[src/rtl/pkt_parser.sv]
`default_nettype none
// ============================================================================
//  Module      : pkt_parser
//  Description : Receives 8-byte packets one byte per cycle. It checks the
//                XOR checksum and the packet type. Fields of good packets
//                are held on the outputs. Bad, aborted or timed-out packets
//                raise a one-cycle pkt_err pulse.
//  Revision    : 1.0  initial release
// ============================================================================
module pkt_parser #(
  parameter int TIMEOUT = 16
) (
  input  logic        clk,
  input  logic        nrst,
  input  logic [7:0]  in_data,
  input  logic        in_valid,
  input  logic        in_sop,
  output logic [2:0]  fPktType,
  output logic [15:0] sourceID,
  output logic [15:0] destinationID,
  output logic [15:0] payload,
  output logic        newpkt,
  output logic        pkt_err,
  output logic        busy
);

  // Gap counter only has to count up to TIMEOUT-1. The TIMEOUT-th idle
  // cycle aborts the packet instead of incrementing the counter again.
  localparam int            GW       = $clog2(TIMEOUT + 1);
  localparam logic [GW-1:0] GAP_LAST = GW'(TIMEOUT - 1);

  localparam logic [0:0] S_IDLE = 1'b0;
  localparam logic [0:0] S_RECV = 1'b1;

  logic [0:0]    state, state_n;
  logic [2:0]    idx, idx_n;
  logic [7:0]    xor_q, xor_n;
  logic [GW-1:0] gap, gap_n;
  logic [2:0]    b_type, b_type_n;
  logic [15:0]   b_src, b_src_n;
  logic [15:0]   b_dst, b_dst_n;
  logic [15:0]   b_pay, b_pay_n;
  logic          good_evt, err_evt;

  // State register
  always_ff @(posedge clk or posedge nrst) begin
    if (nrst) state <= S_IDLE;
    else      state <= state_n;
  end

  // Next-state and datapath decode; also flags packet completion/drop events
  always_comb begin
    state_n  = state;
    idx_n    = idx;
    xor_n    = xor_q;
    gap_n    = gap;
    b_type_n = b_type;
    b_src_n  = b_src;
    b_dst_n  = b_dst;
    b_pay_n  = b_pay;
    good_evt = 1'b0;
    err_evt  = 1'b0;
    case (state)
      S_IDLE: begin
        // Bytes without sop in IDLE are dropped silently
        if (in_valid && in_sop) begin
          state_n  = S_RECV;
          idx_n    = 3'd1;
          xor_n    = in_data;
          gap_n    = '0;
          b_type_n = in_data[7:5];
        end
      end
      S_RECV: begin
        if (in_valid) begin
          gap_n = '0;
          if (in_sop) begin
            // Abort the current packet; this byte starts the next one
            err_evt  = 1'b1;
            idx_n    = 3'd1;
            xor_n    = in_data;
            b_type_n = in_data[7:5];
          end else if (idx == 3'd7) begin
            state_n = S_IDLE;
            idx_n   = 3'd0;
            if (in_data == xor_q && b_type != 3'b111) good_evt = 1'b1;
            else                                      err_evt  = 1'b1;
          end else begin
            xor_n = xor_q ^ in_data;
            idx_n = idx + 3'd1;
            case (idx)
              3'd1:    b_src_n[15:8] = in_data;
              3'd2:    b_src_n[7:0]  = in_data;
              3'd3:    b_dst_n[15:8] = in_data;
              3'd4:    b_dst_n[7:0]  = in_data;
              3'd5:    b_pay_n[15:8] = in_data;
              3'd6:    b_pay_n[7:0]  = in_data;
              default: ;
            endcase
          end
        end else if (gap == GAP_LAST) begin
          state_n = S_IDLE;
          idx_n   = 3'd0;
          gap_n   = '0;
          err_evt = 1'b1;
        end else begin
          gap_n = gap + 1'b1;
        end
      end
      default: state_n = S_IDLE;
    endcase
  end

  // Output decode
  always_comb begin
    busy = (state == S_RECV);
  end

  // Datapath registers: byte index, running XOR, gap counter, capture buffer
  always_ff @(posedge clk or posedge nrst) begin
    if (nrst) begin
      idx    <= 3'd0;
      xor_q  <= 8'd0;
      gap    <= '0;
      b_type <= 3'd0;
      b_src  <= 16'd0;
      b_dst  <= 16'd0;
      b_pay  <= 16'd0;
    end else begin
      idx    <= idx_n;
      xor_q  <= xor_n;
      gap    <= gap_n;
      b_type <= b_type_n;
      b_src  <= b_src_n;
      b_dst  <= b_dst_n;
      b_pay  <= b_pay_n;
    end
  end

  // Result registers. Fields move only on a good packet; pulses last one cycle
  always_ff @(posedge clk or posedge nrst) begin
    if (nrst) begin
      fPktType      <= 3'd0;
      sourceID      <= 16'd0;
      destinationID <= 16'd0;
      payload       <= 16'd0;
      newpkt        <= 1'b0;
      pkt_err       <= 1'b0;
    end else begin
      newpkt  <= good_evt;
      pkt_err <= err_evt;
      if (good_evt) begin
        fPktType      <= b_type;
        sourceID      <= b_src;
        destinationID <= b_dst;
        payload       <= b_pay;
      end
    end
  end

endmodule
`default_nettype wire

[config.mk]
export PLATFORM = ihp-sg13g2
export DESIGN_NAME = pkt_parser
export DESIGN_NICKNAME = d
export VERILOG_FILES = /design/src/rtl/pkt_parser.sv
export SDC_FILE = /design/constraint.sdc
export NUM_CORES = 1
export LEC_CHECK = 0
export ABC_AREA = 1
export ABC_CLOCK_PERIOD_IN_PS = 2440
export BUFFER_PORTS_ARGS = -buffer_cell sg13g2_buf_2
export CAP_MARGIN = 0
export CORE_UTILIZATION = 40
export DETAILED_ROUTE_END_ITERATION = 8
export PLACE_DENSITY = 0.67
export SKIP_CTS_REPAIR_TIMING = 1
export SYNTH_ARGS = -nofsm -noshare
export SYNTH_HDL_FRONTEND = slang
export SYNTH_SLANG_ARGS = --single-unit
export TNS_END_PERCENT = 100
[constraint.sdc]
create_clock -name clk -period 2.44 [get_ports clk]
set_input_delay 0.366 -clock clk [delete_from_list [all_inputs] [get_ports clk]]
set_output_delay 0.366 -clock clk [all_outputs]
set_load 0.005 [all_outputs]
Word level (Yosys, flattened, before mapping)
Cells that the tools add are included.
{ "totals": {"reg_bits": 121, "in_bits": 12, "output_inout_bits": 54, "word_cells": 85} }
{ "op_classes": {"addsub": 2, "eq_ne": 15, "mux": 36, "bitwise": 4, "reduce_logical": 11} }
{ "op_table": {"columns": ["operator", "n"], "rows": [
  ["$mux W8", 4],
  ["$reduce_and A5 Y1", 6],
  ["$mux W3", 8],
  ["$mux W1", 16],
  ["$pmux W8 S2", 1],
  ["$mux W5", 3],
  ["$eq A3 B3 Y1 const B", 4],
  ["$pmux W3 S2", 2],
  ["$pmux W5 S2", 1],
  ["$eq A8 B8 Y1", 1],
  ["$xor A8 B8 Y8", 1],
  ["$eq A3 B2 Y1 const B", 2],
  ["$ne A2 B2 Y1 const B", 3],
  ["$ne A3 B3 Y1 const B", 2],
  ["$reduce_and A3 Y1", 2],
  ["$add A5 B1 Y5 const B", 1],
  ["$eq A5 B4 Y1 const B", 1],
  ["$add A3 B1 Y3 const B", 1],
  ["$eq A3 B1 Y1 const B", 1],
  ["$ne A3 B2 Y1 const B", 1],
  ["$not A1 Y1", 3],
  ["$logic_and A1 B1 Y1", 2],
  ["$pmux W1 S2", 1],
  ["$reduce_and A2 Y1", 1]
]} }

Depth between registers and ports, before layout
Gate-level depths: netlist (run 1).
{ "depth": {"ltp_word": 7, "depth_mapped": 9, "mapped_depth_nobuf": 8} }

Worst setup path before layout (run 1)
Ideal clock, no wire load.
{ "synth_timing": {"path_type": "input -> register", "from": "input port in_valid", "to": "register destinationID[0]", "setup_ps": 120, "t_arrival_ps": 1192, "required_time_ps": 2320, "path_slack_ps": 1128, "cell_stages": 9, "n_path_buf": 4, "path_cell_list": "buf_8 nand3_1 nor3_2 buf_2 nand4_1 buf_4 buf_16 nand2_2 nand2_2"} }
{ "synth_via": {"elab_chain_cells": 2} }
{ "synth_rtl": {"columns": ["item", "line_no", "text"], "rows": [
  ["start, declared", "16", "input logic in_valid,"],
  ["$mux W1", "75", "if (in_valid) begin"],
  ["$mux W1", "63", "case (state)"],
  ["end signal, assigned", "155", "destinationID <= b_dst;"],
  ["end, declared", "20", "output logic [15:0] destinationID,"]
]} }
No other way between the ends.
A chain may end at the register's enable or synchronous reset.

Worst setup path in the final report (run 1)
{ "layout_timing": {"from": "register state (netlist: busy)", "to": "register payload[7]"} }
{ "layout_via": {"elab_chain_cells": 1} }
{ "layout_rtl": {"columns": ["item", "line_no", "text"], "rows": [
  ["start, declared", "35", "logic [0:0] state, state_n;"],
  ["start signal, assigned", "48", "else state <= state_n;"],
  ["$mux W1", "63", null],
  ["end signal, assigned", "156", "payload <= b_pay;"],
  ["end, declared", "21", "output logic [15:0] payload,"]
]} }
No other way between the ends.

==> results of run 1 <==
==> power breakdown <==
group	switching [W]	total [W]	internal, W
Combinational	0.000286	0.000441	0.000156
Clock	0.000752	0.00270	0.00195
Sequential	0.000135	0.00332	0.00318
==> flip-flops by register name, summed over array words and instances (netlist names) <==
register / count
b_src: 16
b_type: 3
pkt_err: 1
idx: 3
fPktType: 3
payload: 16
gap: 5
sourceID: 16
destinationID: 16
busy: 1
newpkt: 1
xor_q: 8
b_dst: 16
b_pay: 16
==> area by class of cell <==
| cell class | instances | area, µm² |
|---|---|---|
| inverters | 26 | 143 |
| flip-flops and latches | 121 | 5930 |
| repair buffers | 138 | 1140 |
| clock inverters | 7 | 38.1 |
| fillers | 1404 | 12200 |
| multi-input cells | 360 | 3410 |
| clock buffers | 49 | 1500 |
==> cells in the final DEF, fill, tap and decap left out, drive strengths merged <==
master  count
buf       187
nor3        3
xnor2       8
nor2b       1
nor2       30
o21ai      63
nand3       4
a21oi      18
inv        33
nand2b      1
nand4      52
and2        1
nand2     177
a21o        1
xor2        1
dfrbpq    121
==> worst register-to-register path, delay by kind of cell, from the launching register on <==
family | cells | stage delay (ns)
AND/OR/NAND/NOR | 5 | 0.89
buffers and inverters | 3 | 0.46
flip-flops | 1 | 0.23
==> path summary, 6_finish.rpt <==
| kind | startpoint | endpoint | slack (ns) |
|---|---|---|---|
| max | busy | payload[7] | 0.75 |
| min | in_sop | pkt_err | 0.24 |
| max reg2reg | busy | payload[7] | 0.75 |
| min reg2reg | gap[4] | gap[4] | 0.28 |
| max in group asynchronous | nrst | b_src[5] | 1.51 |
| min in group asynchronous | nrst | xor_q[2] | 0.36 |
==> cells by family (layout without fill, tap and decap cells) <==
kind of cell / Yosys count / in the layout
and+or+nand+nor: 269 / 269
buffers and inverters: 62 / 220
xor gates and xnor gates: 9 / 9
AOI/OAI and AO/OA: 82 / 82
DFF: 121 / 121
==> per-layer routing <==
| metal | up-vias | GRT usage | part of all wire |
|---|---|---|---|
| Metal1 | 2215 | - | - |
| Metal3 | 50 | 0.114 | 0.46 |
| Metal5 | - | 0 | 0 |
| Metal2 | 1973 | 0.166 | 0.53 |
| Metal4 | 0 | 0 | 0.012 |
==> through the flow <==
step / setup WS, ns / instances / instance area (µm²) / power, W
finish: 0.751 / 701 / 12200 / 0.00646
global route: 0.552 / 701 / 12200 / 0.00667
CTS: 0.710 / 701 / 12200 / 0.00648
detailed placement: 0.486 / 645 / 10600 / 0.00377
global placement: 0.673 / 644 / 10600 / 0.00374
floorplan: 0.805 / 543 / 10000 / 0.00361
==> results by group, run 1 <==
Setup path
  – Worst EP required: 2.68 ns
  – Slowest stage delay, CP: 0.28 ns
  – Crit Path Max Fanout: 8
  – Crit path depth: 8
  – Critical path buffer and inverter count: 3
  – R2R depth: 8
  – Slowest-stage cell, CP: nand4_1
  – Worst path cell trace: nand3_1, nor3_2, nand4_1, buf_4, buf_4, buf_1, nand2_2, nand2_2
  – Top Family by Delay on Critical Path: simple AND/OR/NAND/NOR gates
  – Worst setup SP type: register
  – Kind of critical path: register to register
  – Critical path endpoint category: register
  – WP data arrival: 1.93 ns

STA
  – RSZ-0062 raised after global routing: no
  – Max-fanout violation count: 1
  – Final setup fails: 0
  – Max-slew violation count: 0
  – Slew @ Worst Pin: 0.275 ns
  – Relative slew slack: 0.890
  – Tcrit/Tclk final: 0.692
  – Fmax: 0.592 GHz
  – Final hold vios: 0
  – Final min period: 1.69 ns
  – Final hold slack: 0.241 ns
  – Post-Route Setup TNS: 0 ns
  – Clock skew: 0.00419 ns

Yosys
  – YS warnings: 1
  – Largest family of logic cells by synthesized area: simple AND/OR/NAND/NOR gates
  – Yosys top cell area share: 0.593
  – Synth Instances: 543
  – Main synth FF type: dfrbpq_1
  – Compound-gate portion of the synthesized area: 0.0748
  – Syn nets: 555
  – Simple-Gate Fraction of Synth Area: 0.254
  – Commonest cells post-synth: dfrbpq_1, nand2_2, nand2_1
  – Synth cell types: 22
  – Sequential share of the synthesized area: 0.593
  – Post-synthesis mux area share: 0
  – Ranking of synthesized cells by area: dfrbpq_1, nand2_2, o21ai_1, nand4_1, nand2_1
  – Xor/xnor share of the synthesized area: 0.0131
  – Most common cell in the netlist: dfrbpq_1
  – Syn Area/Cell: 18.4 µm²
  – Cell taking the most area after synthesis: dfrbpq_1
  – Synth Cell Area: 10000 µm²
  – #FFs+latches synth: 121

Detailed routing
  – First DRT Iteration DRCs: 179
  – Antenna Nets Post-Route: 0
  – Final WL: 18800 µm
  – Routed Metal3 length: 8570 µm
  – Drt via density: 6.05
  – Wire per inst: 26.8 µm
  – Vias post-DR: 4238
  – DR WL Metal4: 219 µm
  – Detailed Routing Iterations Pass 1: 4
  – Drc violations: 0
  – Sum of routed wire segments on Metal2: 9970 µm

Floorplan
  – Number of well taps: 0
  – Row count: 41
  – Die H: 193 µm
  – IO Pins: 66
  – Core ar.: 24400 µm²
  – Initial Util: 0.410
  – DIE WIDTH: 193 µm
  – Die area: 37300 µm²

Cells and area
  – Final core utilization: 0.499
  – ANT cells: 0
  – Layout area overhead: 21.7%
  – Layout cell share with drive strength beyond 1: 0.318
  – Final net count: 708

CTS
  – Max H-tree Level: 5
  – Clk slew on worst S/H paths: 0.02 ns
  – CTS buffer count: 49
  – Worst skew pair latency: 0.36 ns
  – Max clock buf depth: 3
  – # clock sinks: 121
  – Clk root buf: buf_8
  – CTS tree: built

Power
  – Leakage: 845 nW
  – Power Density: 531 nW/µm²
  – VDD IR max: 0.00480 V

Job
  – Max-Cap Viols: 0

Global route
  – Vias in the first global route: 4427
  – First-pass GRT wire length: 29300 µm
  – Initial antenna violation count: 0
  – Largest net degree at the start of global routing: 17
  – GRT Util Overall: 0.0688
  – Grt total ovfl: 0

Min path
  – HP Class: input pin to register
  – Worst hold path cell count: 3

Place
  – DPL Wire Length: 13800 µm
  – Port bufs: 65
  – GPL Wtd Cong: 0.496

Run status
  – Failing checks: fanout limit
  – Status: complete, but fails checks
Power figures use the tool's default switching activity.
==> inputs of run 2 (changes only) <==
- ABC_CLOCK_PERIOD_IN_PS: 2440 -> 1370
- clock period: 2.44 -> 1.37 ns (I/O delays scaled with it)
==> results by group, run 2 (same netlist as run 1, synthesis figures left out) <==
Detailed routing
  – Wire per inst: 27.0 µm (+1.1%)
  – Routed Metal3 length: 8620 µm (+0.65%)
  – Final WL: 19300 µm (+2.8%)
  – Max Used Layer: Metal4
  – DR WL Metal4: 480 µm (+120%)
  – Drc violations: 0 (unchanged)
  – Antenna Nets Post-Route: 0 (unchanged)
  – Sum of routed wire segments on Metal2: 10200 µm (+2.1%)
  – Vias post-DR: 4368 (+3.1%)
  – Drt via density: 6.13 (+1.3%)
  – First DRT Iteration DRCs: 222 (+24%)
  – Detailed Routing Iterations Pass 1: 4 (unchanged)

Global route
  – Vias in the first global route: 4551 (+2.8%)
  – Largest net degree at the start of global routing: 17 (unchanged)
  – First-pass GRT wire length: 30600 µm (+4.4%)
  – Grt total ovfl: 0 (unchanged)
  – GRT Util Overall: 0.0717 (+0.00293)
  – Initial antenna violation count: 0 (unchanged)

Cells and area
  – Most frequent cells in the layout: dfrbpq_1, nand2_2, buf_2
  – Layout cell share with drive strength beyond 1: 0.349 (+0.0311)
  – Fill cell count: 1351 (-3.8%)
  – Layout area overhead: 24.8%
  – ANT cells: 0 (unchanged)
  – Final net count: 720 (+1.7%)
  – Most common cell after layout, fill and taps aside: dfrbpq_1

CTS
  – Max H-tree Level: 5 (unchanged)
  – Clk root buf: buf_8
  – CTS tree: built
  – Worst skew pair latency: 0.37 ns (about the same)
  – # clock sinks: 121 (unchanged)
  – Clk slew on worst S/H paths: 0.02 ns (about the same)
  – CTS buffer count: 49 (unchanged)
  – Max clock buf depth: 3 (unchanged)

STA
  – Post-Route Setup TNS: 0 ns (unchanged)
  – Final setup fails: 0 (unchanged)
  – Final hold vios: 0 (unchanged)
  – RSZ-0062 raised after global routing: no
  – Relative slew slack: 0.852 (-0.0382)
  – Max-slew violation count: 0 (unchanged)
  – Clock skew: 0.00824 ns (+0.00405 ns)
  – Max-fanout violation count: 1 (unchanged)
  – Tcrit/Tclk final: 0.924 (+0.232)
  – Final hold slack: 0.0855 ns (-0.155 ns)
  – Slew @ Worst Pin: 0.371 ns (+0.0958 ns)
  – Fmax: 0.790 GHz (+33%)
  – Final min period: 1.27 ns (-0.423 ns)

Power
  – Flop pwr share: 0.508 (-0.006)
  – Sw Share: 0.185 (+0.00335)
  – Clk pwr share: 0.418 (about the same)
  – Logic pwr share: 0.074 (+0.006)
  – Pint: 0.00948 W (+79%)
  – Psw: 0.00215 W (+83%)
  – VDD IR max: 0.0246 V (+410%)
  – Leakage: 844 nW (-0.13%)
  – Power Density: 932 nW/µm² (+76%)

Job
  – Max-Cap Viols: 0 (unchanged)

Floorplan
  – Initial Util: 0.410 (unchanged)
  – DIE WIDTH: 193 µm (unchanged)
  – Die area: 37300 µm² (unchanged)
  – Number of well taps: 0 (unchanged)
  – Row count: 41 (unchanged)
  – IO Pins: 66 (unchanged)
  – Die H: 193 µm (unchanged)
  – Core ar.: 24400 µm² (unchanged)

Setup path
  – Worst path cell trace: nand2_1, nor3_2, nand4_1, buf_4, buf_2, nand2_2, nand2_2
  – Critical path buffer and inverter count: 2 (-1)
  – WP data arrival: 1.51 ns (-0.42 ns)
  – Worst EP required: 1.61 ns (-1.07 ns)
  – Worst setup SP type: register
  – Slowest-stage cell, CP: dfrbpq_1
  – Kind of critical path: register to register
  – Slowest stage delay, CP: 0.22 ns (-0.06 ns)
  – Critical path endpoint category: register
  – Crit Path Max Fanout: 8 (unchanged)
  – Top Family by Delay on Critical Path: simple AND/OR/NAND/NOR gates
  – Most used cell, CP: nand2_2

Run status
  – Failing checks: fanout limit
  – Status: complete, but fails checks

Place
  – DPL Wire Length: 13900 µm (+0.83%)
  – Port bufs: 65 (unchanged)
  – GPL Wtd Cong: 0.497 (+0.20%)

Min path
  – HP Class: input pin to register
-- run 2: final timing paths --
| check | startpoint | to | slack (ns) | cells past startpoint |
|---|---|---|---|---|
| max | idx[0] | destinationID[2] | 0.10 | 7 |
| min | in_sop | pkt_err | 0.09 | 3 |
| max reg2reg | idx[0] | destinationID[2] | 0.10 | 7 |
| min reg2reg | gap[3] | gap[3] | 0.29 | 2 |
| max in group asynchronous | nrst | b_dst[2] | 0.84 | 4 |
| min in group asynchronous | nrst | b_type[0] | 0.19 | 3 |
-- run 2: worst reg2reg max path, stage by stage (launching register included) --
cell	delay (ns)
dfrbpq_1	0.22
nand2_1	0.17
nor3_2	0.16
nand4_1	0.20
buf_4	0.15
buf_2	0.15
nand2_2	0.06
nand2_2	0.05
-- run 2: per-stage QoR --
step | instances | setup WS, ns | power (W) | instance area [µm²] | util
after global placement | 657 | 0.0857 | 0.00674 | 10900 | 0.448
after global routing | 713 | 0.00415 | 0.0120 | 12500 | 0.512
after detailed placement | 657 | 0.0672 | 0.00680 | 10900 | 0.448
after floorplan | 543 | 0.219 | 0.00643 | 10000 | -
after CTS | 713 | 0.117 | 0.0117 | 12500 | 0.512
final | 713 | 0.104 | 0.0116 | 12500 | 0.512
-- run 2: cell type report --
type,count,area (µm²),area share
Inverter,26,147,0.0118
Clock buffer,49,1500,0.121
Multi-Input combinational cell,360,3410,0.274
Timing Repair Buffer,150,1450,0.116
Sequential cell,121,5930,0.475
Clock inverter,7,38.1,0.00305
-- run 2: layer usage --
metal / global-route usage / vias to the layer above
Metal5: 0 / -
Metal4: 0 / 0
Metal3: 0.115 / 76
Metal2: 0.178 / 2042
Metal1: - / 2250
-- run 2: power by group through the flow --
stage | Clock (W) | Sequential [W] | Combinational [W]
finish | 0.00486 | 0.00591 | 0.000863
global route | 0.00508 | 0.00596 | 0.000981
CTS | 0.00490 | 0.00591 | 0.000857
detailed placement | 0 | 0.00594 | 0.000851
global placement | 0 | 0.00593 | 0.000811
floorplan | 0 | 0.00586 | 0.000570
